**src/rtl/bus_master.sv**
```systemverilog
// Single-outstanding bus initiator: turns a client req/ack handshake into an
// active-low cs_/as_/rw/rdy_ peripheral bus cycle with a timeout abort.
module bus_master #(
  parameter int unsigned ADDR_W  = 30,
  parameter int unsigned DATA_W  = 32,
  parameter int unsigned TIMEOUT = 16
) (
  input  logic              clk,
  input  logic              reset,
  input  logic              req_i,
  input  logic              rw_i,
  input  logic [ADDR_W-1:0] addr_i,
  input  logic [DATA_W-1:0] wdata_i,
  output logic              busy_o,
  output logic              ack_o,
  output logic              err_o,
  output logic [DATA_W-1:0] rdata_o,
  output logic              cs_,
  output logic              as_,
  output logic              rw,
  output logic [ADDR_W-1:0] addr,
  output logic [DATA_W-1:0] wr_data,
  input  logic [DATA_W-1:0] rd_data,
  input  logic              rdy_
);

  typedef enum logic [1:0] {StIdle, StAccess, StRecover} state_e;

  localparam logic [7:0] TimeoutLast = 8'(TIMEOUT - 1);

  state_e              state_q, state_d;
  logic [7:0]          wait_cnt_q, wait_cnt_d;
  logic                cs_d, as_d, rw_d, ack_d, err_d;
  logic [ADDR_W-1:0]   addr_d;
  logic [DATA_W-1:0]   wr_data_d, rdata_d;

  always_comb begin
    state_d    = state_q;
    wait_cnt_d = wait_cnt_q;
    cs_d       = cs_;
    as_d       = as_;
    rw_d       = rw;
    addr_d     = addr;
    wr_data_d  = wr_data;
    ack_d      = 1'b0;
    err_d      = err_o;
    rdata_d    = rdata_o;

    unique case (state_q)
      StIdle: begin
        if (req_i) begin
          state_d    = StAccess;
          wait_cnt_d = '0;
          cs_d       = 1'b0;
          as_d       = 1'b0;
          rw_d       = rw_i;
          addr_d     = addr_i;
          wr_data_d  = rw_i ? '0 : wdata_i;
        end
      end
      StAccess: begin
        // A late rdy_ on the last allowed cycle still counts as success.
        if (!rdy_ || wait_cnt_q == TimeoutLast) begin
          state_d   = StRecover;
          ack_d     = 1'b1;
          err_d     = rdy_;
          rdata_d   = (!rdy_ && rw) ? rd_data : '0;
          cs_d      = 1'b1;
          as_d      = 1'b1;
          rw_d      = 1'b1;
          addr_d    = '0;
          wr_data_d = '0;
        end else begin
          wait_cnt_d = wait_cnt_q + 8'd1;
        end
      end
      StRecover: begin
        // Responders release rdy_ a cycle late, so rdy_ is ignored here.
        state_d = StIdle;
      end
      default: state_d = StIdle;
    endcase
  end

  always_ff @(posedge clk) begin
    if (reset) begin
      state_q    <= StIdle;
      wait_cnt_q <= '0;
      cs_        <= 1'b1;
      as_        <= 1'b1;
      rw         <= 1'b1;
      addr       <= '0;
      wr_data    <= '0;
      ack_o      <= 1'b0;
      err_o      <= 1'b0;
      rdata_o    <= '0;
      busy_o     <= 1'b0;
    end else begin
      state_q    <= state_d;
      wait_cnt_q <= wait_cnt_d;
      cs_        <= cs_d;
      as_        <= as_d;
      rw         <= rw_d;
      addr       <= addr_d;
      wr_data    <= wr_data_d;
      ack_o      <= ack_d;
      err_o      <= err_d;
      rdata_o    <= rdata_d;
      busy_o     <= (state_d != StIdle);
    end
  end

endmodule

```
**config.mk**
```make
export PLATFORM = asap7
export DESIGN_NAME = bus_master
export DESIGN_NICKNAME = d
export VERILOG_FILES = /design/src/rtl/bus_master.sv
export SDC_FILE = /design/constraint.sdc
export NUM_CORES = 1
export LEC_CHECK = 0
export BUFFER_PORTS_ARGS = -buffer_cell BUFx2_ASAP7_75t_R
export CORE_MARGIN = 1.5
export CORE_UTILIZATION = 56
export CORNER = BC
export DETAILED_ROUTE_END_ITERATION = 10
export PLACE_DENSITY_LB_ADDON = 0.1
export SKIP_CTS_REPAIR_TIMING = 1
export SYNTH_ARGS = -nofsm -noshare
export SYNTH_HDL_FRONTEND = slang
export SYNTH_SLANG_ARGS = --single-unit
```
**constraint.sdc**
```tcl
# times in ps, capacitances in fF
create_clock -name clk -period 285 [get_ports clk]
set_input_delay 0 -clock clk [delete_from_list [all_inputs] [get_ports clk]]
set_output_delay 0 -clock clk [all_outputs]
set_load 2 [all_outputs]
```
==> out/metrics.sh, run 1 <==
POST_SYNTH_MAIN_AREA_CONTRIBUTORS='DFFHQNx1_ASAP7_75t_R (43%), INVx1_ASAP7_75t_R (8.4%), NAND2x1_ASAP7_75t_R (6.6%), OA211x2_ASAP7_75t_R (5.2%), AOI21x1_ASAP7_75t_R (5.0%)'
CLK_TRANSITION_REPORTED_PATHS_PS=23
FP.DIEAREA_SQ_UM=211
DRC_ERRORS=0
SYNTHARSTFLOPSHARE=0
POST_SYN_AREA_PER_CELL_SQ_UM=0.120
LAYOUT.FILLER_CELLS=569
FLIP_FLOP_AND_LATCH_COUNT_AFTER_SYNTHESIS=109
WORST_SKEW_PAIR.LATE_LATENCY_PS=50
DRT-PASS1-ITER-COUNT=4
ANTENNA_CELLS=0
WORST_SLEW_SLACK_AS_A_FRACTION_OF_ITS_LIMIT=0.530
WORST_HOLD_PATH.NUM_CELLS=3
DRT-WIRELENGTH-PER-CELL_UM=1.98
TOTAL_NUMBER_OF_CLOCK_TREE_SINKS=109
TIMING.SETUP.CRITICAL_PATH_CLASS='reg2reg'
FINAL_LAYOUT_SIZE_SUFFIX_GT1_FRAC=0.521
GR-USAGE-ALL-LAYERS=0.0921
POWER-PER-CELL-AREA_nW_PER_UM2=12500
SYNTH_CELL_TYPE_COUNT=29
MAX_CAP_VIOLATIONS=0
RESULT_OF_THE_RUN='complete, but fails checks'
CHIP_HEIGHT_UM=14.5
ROUTE.ANTENNA.REMAINING_NETS=0
VDD.IR_DROP.WORST_uV=5410
YS_SEQ_AREA_FRAC=0.426
FF2FF_PATH_DEPTH=5
WORSTPATHMAXFANOUT=54
NUM_IO_PINS=199
SYN-CELL-AREA_SQ_UM=74.6
COMB_POWER_SHARE=0.232
PLACED_INSTANCES=861
CRIT_PATH_TOP_DELAY_CELL='OA21x2_ASAP7_75t_R'
GRT_OVERFLOW=0
TOTAL_SWITCHING_POWER_mW=0.368
GRT_MAX_DEGREE=67
TIMING.HOLD.WORST.CLASS='in2reg'
CP-START-KIND='register'
GP_CONGESTION=0.552
WL_MM=2.08
YOSYS_WARNINGS=1
REPORT.FINAL.HOLD_VIOL_COUNT=72
HOLD_WS_PS=-23.3
CRIT_CHAIN='OR4x2 -> OA31x2 -> OA21x2 -> OA211x2 -> BUFx2'
CELL_COUNT_AFTER_SYNTHESIS=619
SYNTH_LARGEST_AREA_CELL='DFFHQNx1_ASAP7_75t_R'
FINAL-SETUP-VIOL-COUNT=1
P_SW_FRAC=0.284
CORE_SQ_UM=130
WORSTPATHARRIVAL_PS=336
CTS_ROOT_BUFFER='BUFx4_ASAP7_75t_R'
CORE.ROWCOUNT=42
PORT_BUFFERS=198
CRITPATHMAXSTAGEDELAY_PS=62
HPWLAFTERDP_MM=1.23
SYNTH_TOP_AREA_SHARE=0.426
ENDPOINT_KIND='register'
FINAL_CELLS=1053
CTS_TREE='done'
DR_TOTAL_VIAS=6789
SLEW_VIOL_FINAL=0
GLOBAL_ROUTE_WIRE_LENGTH_BEFORE_REPAIR_MM=2.54
MAXIMUM_LEVEL_OF_THE_CTS_H_TREE=3
CLOCK_POWER_SHARE=0.282
AREA.GROWTH.SYNTH_TO_FINAL_PCT=39.5
CTS_MADE_BUFFERS=9
P_INT_mW=0.929
FIRST_GLOBAL_VIAS=5256
DIE_WIDTH_UM=14.5
DESIGN.FINAL.NETS=1063
FLOORPLAN.INITIALDENSITY=0.572
MAX_SLEW.WORST_PIN.SLEW_PS=151
SHARE_SEQ_OF_TOTAL_POWER=0.486
CTS_BUFFER_DEPTH=2
MAPPED_NETS=718
REPORTED_LEAKAGE_POWER_nW=65.3
SETUP_SLACK_PS=-0.269
SYNTH.MOST_COMMON_CELL='INVx1_ASAP7_75t_R'
VIOLATIONS='negative hold slack, negative setup slack'
SYNTH_COMMONEST_CELLS='INVx1_ASAP7_75t_R (143), DFFHQNx1_ASAP7_75t_R (109), NAND2x1_ASAP7_75t_R (56)'
MAX_FREQ_MHz=3510
FIN_CRIT_SH=1.00
FIN_CRIT_PS=285
FINALCLOCKSKEW_PS=3.07
SYNTH_TOP_FLOP_CELL='DFFHQNx1_ASAP7_75t_R'
REQUIRED_PS=336
DRT_FIRST_ITER_VIOLATIONS=146
VIAS_PER_CELL=6.45
[path summary, 6_finish.rpt]
| kind | end | start | slack (ps) |
|---|---|---|---|
| worst max-delay path | addr[12] | wait_cnt_q[1] | -0.3 |
| worst min-delay path | addr[10] | addr_i[10] | -23 |
| worst max register to register | addr[12] | wait_cnt_q[1] | -0.3 |
| worst min register to register | as_ | as_ | 38 |
[per-layer routing]
metal | global-route usage | wire length, um | vias up
M7 | 0 | 0 | -
M6 | 0 | 0 | 0
M5 | 0.0499 | 142 | 0
M4 | 0.0351 | 237 | 126
M3 | 0.163 | 1000 | 506
M2 | 0.206 | 700 | 3498
M1 | - | - | 2659
[layout by cell type, fill, tap and decap left out, types with 3 or more instances in the layout]
master	instances
AND2x2_ASAP7_75t_R	14
AND3x1_ASAP7_75t_R	9
AND4x1_ASAP7_75t_R	4
AO21x1_ASAP7_75t_R	33
AO221x1_ASAP7_75t_R	4
AO22x1_ASAP7_75t_R	23
AO22x2_ASAP7_75t_R	9
AO31x2_ASAP7_75t_R	3
AOI21x1_ASAP7_75t_R	32
BUFx2_ASAP7_75t_R	374
BUFx3_ASAP7_75t_R	5
BUFx4_ASAP7_75t_R	9
DFFHQNx1_ASAP7_75t_R	109
INVx1_ASAP7_75t_R	143
INVx3_ASAP7_75t_R	3
NAND2x1_ASAP7_75t_R	56
NOR2x1_ASAP7_75t_R	7
OA211x2_ASAP7_75t_R	33
OA21x2_ASAP7_75t_R	13
OR2x2_ASAP7_75t_R	32
OR3x1_ASAP7_75t_R	36
[registers in the layout, indices dropped and copies added, names as in the netlist]
signal	count
addr	30
state_q	2
as_	1
busy_o	1
err_o	1
rdata_o	32
rw	1
ack_o	1
wr_data	32
wait_cnt_q	8
[critical path, delay by kind of cell, from the launching register on]
family / cells / cell delay (ps)
and+or+nand+nor: 1 / 46
buffers and inverters: 1 / 15
AOI/OAI and AO/OA: 3 / 152
DFF: 1 / 57
[power by group through the flow]
stage	Clock, mW	Combinational, mW	Sequential [mW]
2_1_floorplan	0	0.169	0.650
4_1_cts	0.368	0.242	0.629
6_report	0.366	0.301	0.630
5_1_grt	0.382	0.313	0.632
3_3_place_gp	0	0.238	0.652
3_5_place_dp	0	0.241	0.652
[kinds of logic after synthesis]
group | share of synthesized area
buffers and inverters | 0.133
and+or+nand+nor | 0.198
AOI/OAI and AO/OA | 0.241
DFF | 0.426
xor gates and xnor gates | 0.00215
[area by class of cell]
class | count | area (sq um) | area share
clock inverters | 5 | 0.656 | 0.00631
flip-flops and latches | 109 | 31.8 | 0.305
multi-input cells | 320 | 33.0 | 0.317
well taps | 84 | 2.45 | 0.0235
clock buffers | 11 | 1.59 | 0.0153
repair buffers | 381 | 28.3 | 0.272
inverters | 143 | 6.25 | 0.0601
[per-stage QoR]
step / power [mW] / util / area, sq um / setup TNS (ps) / setup slack, ps
after global placement: 0.891 / 0.682 / 89.0 / 0 / 21.2
after floorplan: 0.820 / - / 74.6 / 0 / 90.5
final: 1.30 / 0.798 / 104 / -0.269 / -0.269
after CTS: 1.24 / 0.699 / 91.2 / 0 / 23.7
after detailed placement: 0.894 / 0.682 / 89.0 / 0 / 18.8
after global routing: 1.33 / 0.798 / 104 / -5.47 / -5.47
(Power assumes the default switching activity.)
==> run 2: changes to the inputs <==
--- a/config.mk
+++ b/config.mk
@@ -5,9 +5,10 @@
 export SDC_FILE = /design/constraint.sdc
 export NUM_CORES = 1
 export LEC_CHECK = 0
+export ABC_AREA = 1
 export BUFFER_PORTS_ARGS = -buffer_cell BUFx2_ASAP7_75t_R
 export CORE_MARGIN = 1.5
-export CORE_UTILIZATION = 56
+export CORE_UTILIZATION = 55
 export CORNER = BC
 export DETAILED_ROUTE_END_ITERATION = 10
 export PLACE_DENSITY_LB_ADDON = 0.1
==> out/metrics.sh, run 2 <==
CRIT_PATH_START='state_q[1]'
DRT-PASS1-ITER-COUNT=4
PLACE_WORST_SETUP_SLACK_PS=73.8
REPORTED_LEAKAGE_POWER_nW=67.1
TOTAL_NUMBER_OF_CLOCK_TREE_SINKS=109
WORST_HOLD_PATH.NUM_CELLS=4
CELL_COUNT_AFTER_SYNTHESIS=700
GP_CONGESTION=0.557
NUM_IO_PINS=199
FLIP_FLOP_AND_LATCH_COUNT_AFTER_SYNTHESIS=109
TIMING.HOLD.WORST.CLASS='in2reg'
HPWLAFTERDP_MM=1.31
VDD.IR_DROP.WORST_uV=3980
SETUP_TOTAL_NEGATIVE_SLACK_PS=0
GR-USAGE-ALL-LAYERS=0.0922
ROUTE.ANTENNA.REMAINING_NETS=0
POWER-PER-CELL-AREA_nW_PER_UM2=11700
SETUP_SLACK_PS=40.8
LAYOUT.CELLS.MOST_COMMON_LIST='BUFx2_ASAP7_75t_R (391), INVx1_ASAP7_75t_R (186), NAND2x1_ASAP7_75t_R (130), AOI21x1_ASAP7_75t_R (109), DFFHQNx1_ASAP7_75t_R (109)'
WORSTPATHMAXFANOUT=34
HOLD-PATH-ENDPOINT='rdata_o[30]'
SYNTHARSTFLOPSHARE=0
CTS_MADE_BUFFERS=9
FINAL_LAYOUT_SIZE_SUFFIX_GT1_FRAC=0.399
TIMING.SETUP.CRITICAL_PATH_CLASS='reg2reg'
WORST_SLEW_SLACK_AS_A_FRACTION_OF_ITS_LIMIT=0.474
R2R_START='state_q[1]'
REPORT.FINAL.HOLD_VIOL_COUNT=50
POST_SYNTH_MAIN_AREA_CONTRIBUTORS='DFFHQNx1_ASAP7_75t_R (39%), AOI21x1_ASAP7_75t_R (16%), NAND2x1_ASAP7_75t_R (14%), INVx1_ASAP7_75t_R (10%), OR4x1_ASAP7_75t_R (9.5%)'
FLOORPLAN.INITIALDENSITY=0.564
MAX_SLEW.WORST_PIN.SLEW_PS=168
PORT_BUFFERS=198
GRT_SETUP_UNREPAIRED='false'
WORSTREG2REGEND='wr_data[1]'
R2R_SLACK_PS=41
DRC_ERRORS=0
RESULT_OF_THE_RUN='complete, but fails checks'
CTS_TREE='done'
MAXIMUM_LEVEL_OF_THE_CTS_H_TREE=3
YS_SEQ_AREA_FRAC=0.392
LAYOUT.FILLER_CELLS=721
VIOLATIONS='negative hold slack'
SLEW_VIOL_FINAL=0
MIN-DELAY-START='rd_data[30]'
DRT-WIRELENGTH-PER-CELL_UM=1.74
HOLD_WS_PS=-28.6
GRT_OVERFLOW=0
FF_LATCH_AREA_SQ_UM=31.8
AREA_OF_THE_MULTI_INPUT_GATES_SQ_UM=36.1
FINAL-SETUP-VIOL-COUNT=0
P_SW_FRAC=0.287
COMB_POWER_SHARE=0.240
SYNTH_COMMONEST_CELLS='INVx1_ASAP7_75t_R (186), NAND2x1_ASAP7_75t_R (130), AOI21x1_ASAP7_75t_R (109), DFFHQNx1_ASAP7_75t_R (109), OR4x1_ASAP7_75t_R (75)'
FINAL_CELL_AREA_SQ_UM=111
DESIGN.FINAL.NETS=1162
DRT_FIRST_ITER_VIOLATIONS=163
YOSYS_WARNINGS=1
SYNTH.MOST_COMMON_CELL='INVx1_ASAP7_75t_R'
MAX_FREQ_MHz=4100
CTS_BUFFER_DEPTH=2
POST_SYN_AREA_PER_CELL_SQ_UM=0.116
DR_TOTAL_VIAS=7056
FIN_CRIT_PS=244
CLK_TRANSITION_REPORTED_PATHS_PS=23
CTS_ROOT_BUFFER='BUFx4_ASAP7_75t_R'
ANTENNA_CELLS=0
WORSTPATHARRIVAL_PS=287
SYN-CELL-AREA_SQ_UM=81.0
AREA.GROWTH.SYNTH_TO_FINAL_PCT=36.5
CORE_SQ_UM=144
VIAS_PER_CELL=6.11
FF2FF_PATH_DEPTH=7
FIN_CRIT_SH=0.857
FINALCLOCKSKEW_PS=3.37
WL_MM=2.01
SYNTH_LARGEST_AREA_CELL='DFFHQNx1_ASAP7_75t_R'
MAX_CAP_VIOLATIONS=0
LAYOUT.CELLS.MOST_COMMON='BUFx2_ASAP7_75t_R'
AREA_AFTER_DPL_SQ_UM=94.4
CP-START-KIND='register'
CLOCK_POWER_SHARE=0.282
REQUIRED_PS=328
GRT_MAX_DEGREE=64
CHIP_HEIGHT_UM=15.1
WORST_SKEW_PAIR.LATE_LATENCY_PS=49
CORE.ROWCOUNT=44
ENDPOINT_KIND='register'
FP.DIEAREA_SQ_UM=229
FIRST_GLOBAL_VIAS=5944
SYNTH_TOP_AREA_SHARE=0.392
SHARE_SEQ_OF_TOTAL_POWER=0.479
GLOBAL_ROUTE_WIRE_LENGTH_BEFORE_REPAIR_MM=2.77
LAYOUT_TOP_REGISTERS='rdata_o (32), wr_data (32), addr (30)'
SYNTH_CELL_TYPE_COUNT=22
SYNTH_TOP_FLOP_CELL='DFFHQNx1_ASAP7_75t_R'
MAPPED_NETS=799
TOTAL_SWITCHING_POWER_mW=0.372
DIE_WIDTH_UM=15.1
P_INT_mW=0.925
## run 2: cell count changes after synthesis, sizes merged, moves of 30 or more
cell	previous run	this run
AO21	33	3
OR4	3	75
INV	143	188
OA211	33	0
OR2	32	0
AOI21	32	109
AO22	32	0
OR3	36	0
NAND2	56	132
## run 2: cell type report
class                   count  share of cell area
inverters                 188              0.0747
clock inverters             1            0.000923
clock buffers              14              0.0174
repair buffers            399               0.270
well taps                  88              0.0232
flip-flops and latches    109               0.288
multi-input cells         356               0.327
## run 2: power groups by stage
stage / Clock (mW) / Combinational [mW] / Sequential, mW
3_5_place_dp: 0 / 0.250 / 0.644
2_1_floorplan: 0 / 0.201 / 0.638
3_3_place_gp: 0 / 0.248 / 0.643
6_report: 0.365 / 0.311 / 0.621
5_1_grt: 0.383 / 0.325 / 0.622
4_1_cts: 0.369 / 0.251 / 0.620
## run 2: kinds of logic (layout without fill, tap and decap cells)
family,Yosys count,after routing,synth area share
AND/OR/NAND/NOR,233,233,0.269
flip-flops,109,109,0.392
buffers and inverters,235,602,0.162
AO/OA/AOI/OAI,122,122,0.174
XOR/XNOR,1,1,0.00198
## run 2: worst max-delay path, stage by stage, from the launching register on
cell and delay [ps]:
DFFHQNx1_ASAP7_75t_R 43, INVx1_ASAP7_75t_R 33, NOR2x1_ASAP7_75t_R 39, BUFx3_ASAP7_75t_R 40
OR4x1_ASAP7_75t_R 33, BUFx2_ASAP7_75t_R 16, AOI21x1_ASAP7_75t_R 7, BUFx2_ASAP7_75t_R 16
## run 2: worst max path at each step
stage / to / slack [ps] / cells after the start
final: wr_data[1] / 41 / 7
after global routing: wr_data[1] / 31 / 7
after CTS: wr_data[6] / 68 / 5
after detailed placement: wr_data[6] / 74 / 5
after global placement: rw / 76 / 7
after floorplan: addr[27] / 93 / 8
## run 2: through the flow
stage	util	cells	hold WS [ps]	power [mW]
global route	0.769	1155	-29.7	1.33
finish	0.769	1155	-28.6	1.30
floorplan	-	700	5.18	0.839
CTS	0.671	962	-37.3	1.24
global placement	0.657	947	18.2	0.891
detailed placement	0.657	947	18.5	0.894
## run 2: per-layer routing
| layer | part of all wire | vias up | GRT usage | wire (um) |
|---|---|---|---|---|
| M5 | 0.051 | 0 | 0.0406 | 103 |
| M3 | 0.49 | 467 | 0.174 | 979 |
| M2 | 0.35 | 3600 | 0.193 | 702 |
| M6 | 0 | 0 | 0 | 0 |
| M1 | - | 2872 | - | - |
| M4 | 0.11 | 117 | 0.0452 | 222 |
| M7 | 0 | - | 0 | 0 |
==> run 3: changes to the inputs <==
--- a/config.mk
+++ b/config.mk
@@ -8,7 +8,7 @@
 export ABC_AREA = 1
 export BUFFER_PORTS_ARGS = -buffer_cell BUFx2_ASAP7_75t_R
 export CORE_MARGIN = 1.5
-export CORE_UTILIZATION = 55
+export CORE_UTILIZATION = 57
 export CORNER = BC
 export DETAILED_ROUTE_END_ITERATION = 10
 export PLACE_DENSITY_LB_ADDON = 0.1
==> out/metrics.sh, run 3 (synthesized netlist as in run 2, its figures left out) <==
WORSTPATHARRIVAL_PS=285
SETUP_SLACK_PS=42.8
FIN_CRIT_PS=242
MAXIMUM_LEVEL_OF_THE_CTS_H_TREE=3
LAYOUT_TOP_REGISTERS='rdata_o (32), wr_data (32), addr (30)'
DR_TOTAL_VIAS=7152
FINALCLOCKSKEW_PS=2.47
FF_LATCH_AREA_SQ_UM=31.8
DRC_ERRORS=0
GLOBAL_ROUTE_WIRE_LENGTH_BEFORE_REPAIR_MM=2.84
FLOORPLAN.INITIALDENSITY=0.587
DRT_FIRST_ITER_VIOLATIONS=131
CORE_SQ_UM=138
LAYOUT.CELLS.MOST_COMMON='BUFx2_ASAP7_75t_R'
CLK_TRANSITION_REPORTED_PATHS_PS=22
R2R_SLACK_PS=43
REPORT.FINAL.HOLD_VIOL_COUNT=53
GR-USAGE-ALL-LAYERS=0.0956
RESULT_OF_THE_RUN='complete, but fails checks'
HPWLAFTERDP_MM=1.33
WORSTREG2REGEND='wr_data[8]'
SETUP_TOTAL_NEGATIVE_SLACK_PS=0
REPORTED_LEAKAGE_POWER_nW=66.6
POWER-PER-CELL-AREA_nW_PER_UM2=11300
LAYOUT.FILLER_CELLS=654
DESIGN.FINAL.NETS=1168
WORSTPATHMAXFANOUT=36
AREA.GROWTH.SYNTH_TO_FINAL_PCT=36.1
ENDPOINT_KIND='register'
TOTAL_NUMBER_OF_CLOCK_TREE_SINKS=109
FINAL_LAYOUT_SIZE_SUFFIX_GT1_FRAC=0.402
CTS_BUFFER_DEPTH=2
FIRST_GLOBAL_VIAS=5855
NUM_IO_PINS=199
VDD.IR_DROP.WORST_uV=4730
WORST_SLEW_SLACK_AS_A_FRACTION_OF_ITS_LIMIT=0.408
CHIP_HEIGHT_UM=14.9
GRT_MAX_DEGREE=60
HOLD_WS_PS=-29.2
GRT_SETUP_UNREPAIRED='false'
VIOLATIONS='negative hold slack'
WORST_SKEW_PAIR.LATE_LATENCY_PS=49
PLACE_WORST_SETUP_SLACK_PS=67.5
TIMING.SETUP.CRITICAL_PATH_CLASS='reg2reg'
ANTENNA_CELLS=0
FIN_CRIT_SH=0.850
FF2FF_PATH_DEPTH=7
FINAL-SETUP-VIOL-COUNT=0
CORE.ROWCOUNT=43
REQUIRED_PS=328
GRT_OVERFLOW=0
LAYOUT.CELLS.MOST_COMMON_LIST='BUFx2_ASAP7_75t_R (392), INVx1_ASAP7_75t_R (186), NAND2x1_ASAP7_75t_R (130), AOI21x1_ASAP7_75t_R (109), DFFHQNx1_ASAP7_75t_R (109)'
R2R_START='state_q[1]'
VIAS_PER_CELL=6.18
CRITICAL_PATH.ENDPOINT='wr_data[8]'
AREA_OF_THE_MULTI_INPUT_GATES_SQ_UM=36.1
FINAL_CELL_AREA_SQ_UM=110
GP_CONGESTION=0.560
CP-START-KIND='register'
CTS_ROOT_BUFFER='BUFx4_ASAP7_75t_R'
DRT-PASS1-ITER-COUNT=3
ROUTE.ANTENNA.REMAINING_NETS=0
PORT_BUFFERS=198
MAX_FREQ_MHz=4130
DRT-WIRELENGTH-PER-CELL_UM=1.77
AREA_AFTER_DPL_SQ_UM=94.4
MAX_SLEW.WORST_PIN.SLEW_PS=189
DIE_WIDTH_UM=14.9
SLEW_VIOL_FINAL=0
CTS_TREE='done'
FP.DIEAREA_SQ_UM=223
CRIT_PATH_START='state_q[1]'
WL_MM=2.05
TIMING.HOLD.WORST.CLASS='in2reg'
MAX_CAP_VIOLATIONS=0
CTS_MADE_BUFFERS=9
run 3: cell count changes in the layout (fill, tap and decap cells not counted):
cell | previous run | this run
BUFx3_ASAP7_75t_R | 4 | 9
BUFx4f_ASAP7_75t_R | 0 | 4
BUFx12_ASAP7_75t_R | 4 | 1
BUFx2_ASAP7_75t_R | 391 | 392
BUFx24_ASAP7_75t_R | 1 | 0
INVx5_ASAP7_75t_R | 1 | 0
run 3: layout make-up:
class                      count  area share
multi-input combinational    356       0.327
tap                           86      0.0228
sequential                   109       0.288
clock buffer                  14      0.0147
inverter                     188      0.0749
timing repair buffer         405       0.272
run 3: report_power, final:
part | leakage, nW | switching, mW | total [mW] | internal, mW
Clock | 1.26 | 0.183 | 0.316 | 0.133
Combinational | 47.6 | 0.172 | 0.311 | 0.139
Sequential | 17.8 | 0.0134 | 0.621 | 0.607
run 3: critical path, cell delays in order, from the launching register on:
cell	delay (ps)
DFFHQNx1_ASAP7_75t_R	44
INVx1_ASAP7_75t_R	33
NOR2x1_ASAP7_75t_R	36
BUFx3_ASAP7_75t_R	38
OR4x1_ASAP7_75t_R	32
BUFx2_ASAP7_75t_R	15
AOI21x1_ASAP7_75t_R	8
BUFx2_ASAP7_75t_R	17
run 3: metal layers:
layer / up-vias / global-route usage / routed length, um
M7: - / 0 / 0
M6: 0 / 0 / 0
M5: 0 / 0.0514 / 119
M4: 116 / 0.0449 / 226
M3: 485 / 0.170 / 1010
M2: 3668 / 0.207 / 693
M1: 2883 / - / -
run 3: per-stage QoR:
step,std cells,total power [mW],utilization,hold WS [ps]
2_1_floorplan,700,0.839,-,5.18
3_3_place_gp,949,0.890,0.684,18.2
3_5_place_dp,949,0.892,0.684,18.6
4_1_cts,963,1.19,0.696,-36.9
5_1_grt,1158,1.28,0.799,-30.1
6_report,1158,1.25,0.799,-29.2
run 3: worst min path at each step:
stage	cells after the start	from	end	slack [ps]
detailed placement	3	addr_i[0]	addr[0]	19
finish	4	wdata_i[27]	wr_data[27]	-29
CTS	3	addr_i[5]	addr[5]	-37
global route	4	rd_data[18]	rdata_o[18]	-30
floorplan	2	addr_i[0]	addr[0]	5
global placement	3	addr_i[26]	addr[26]	18
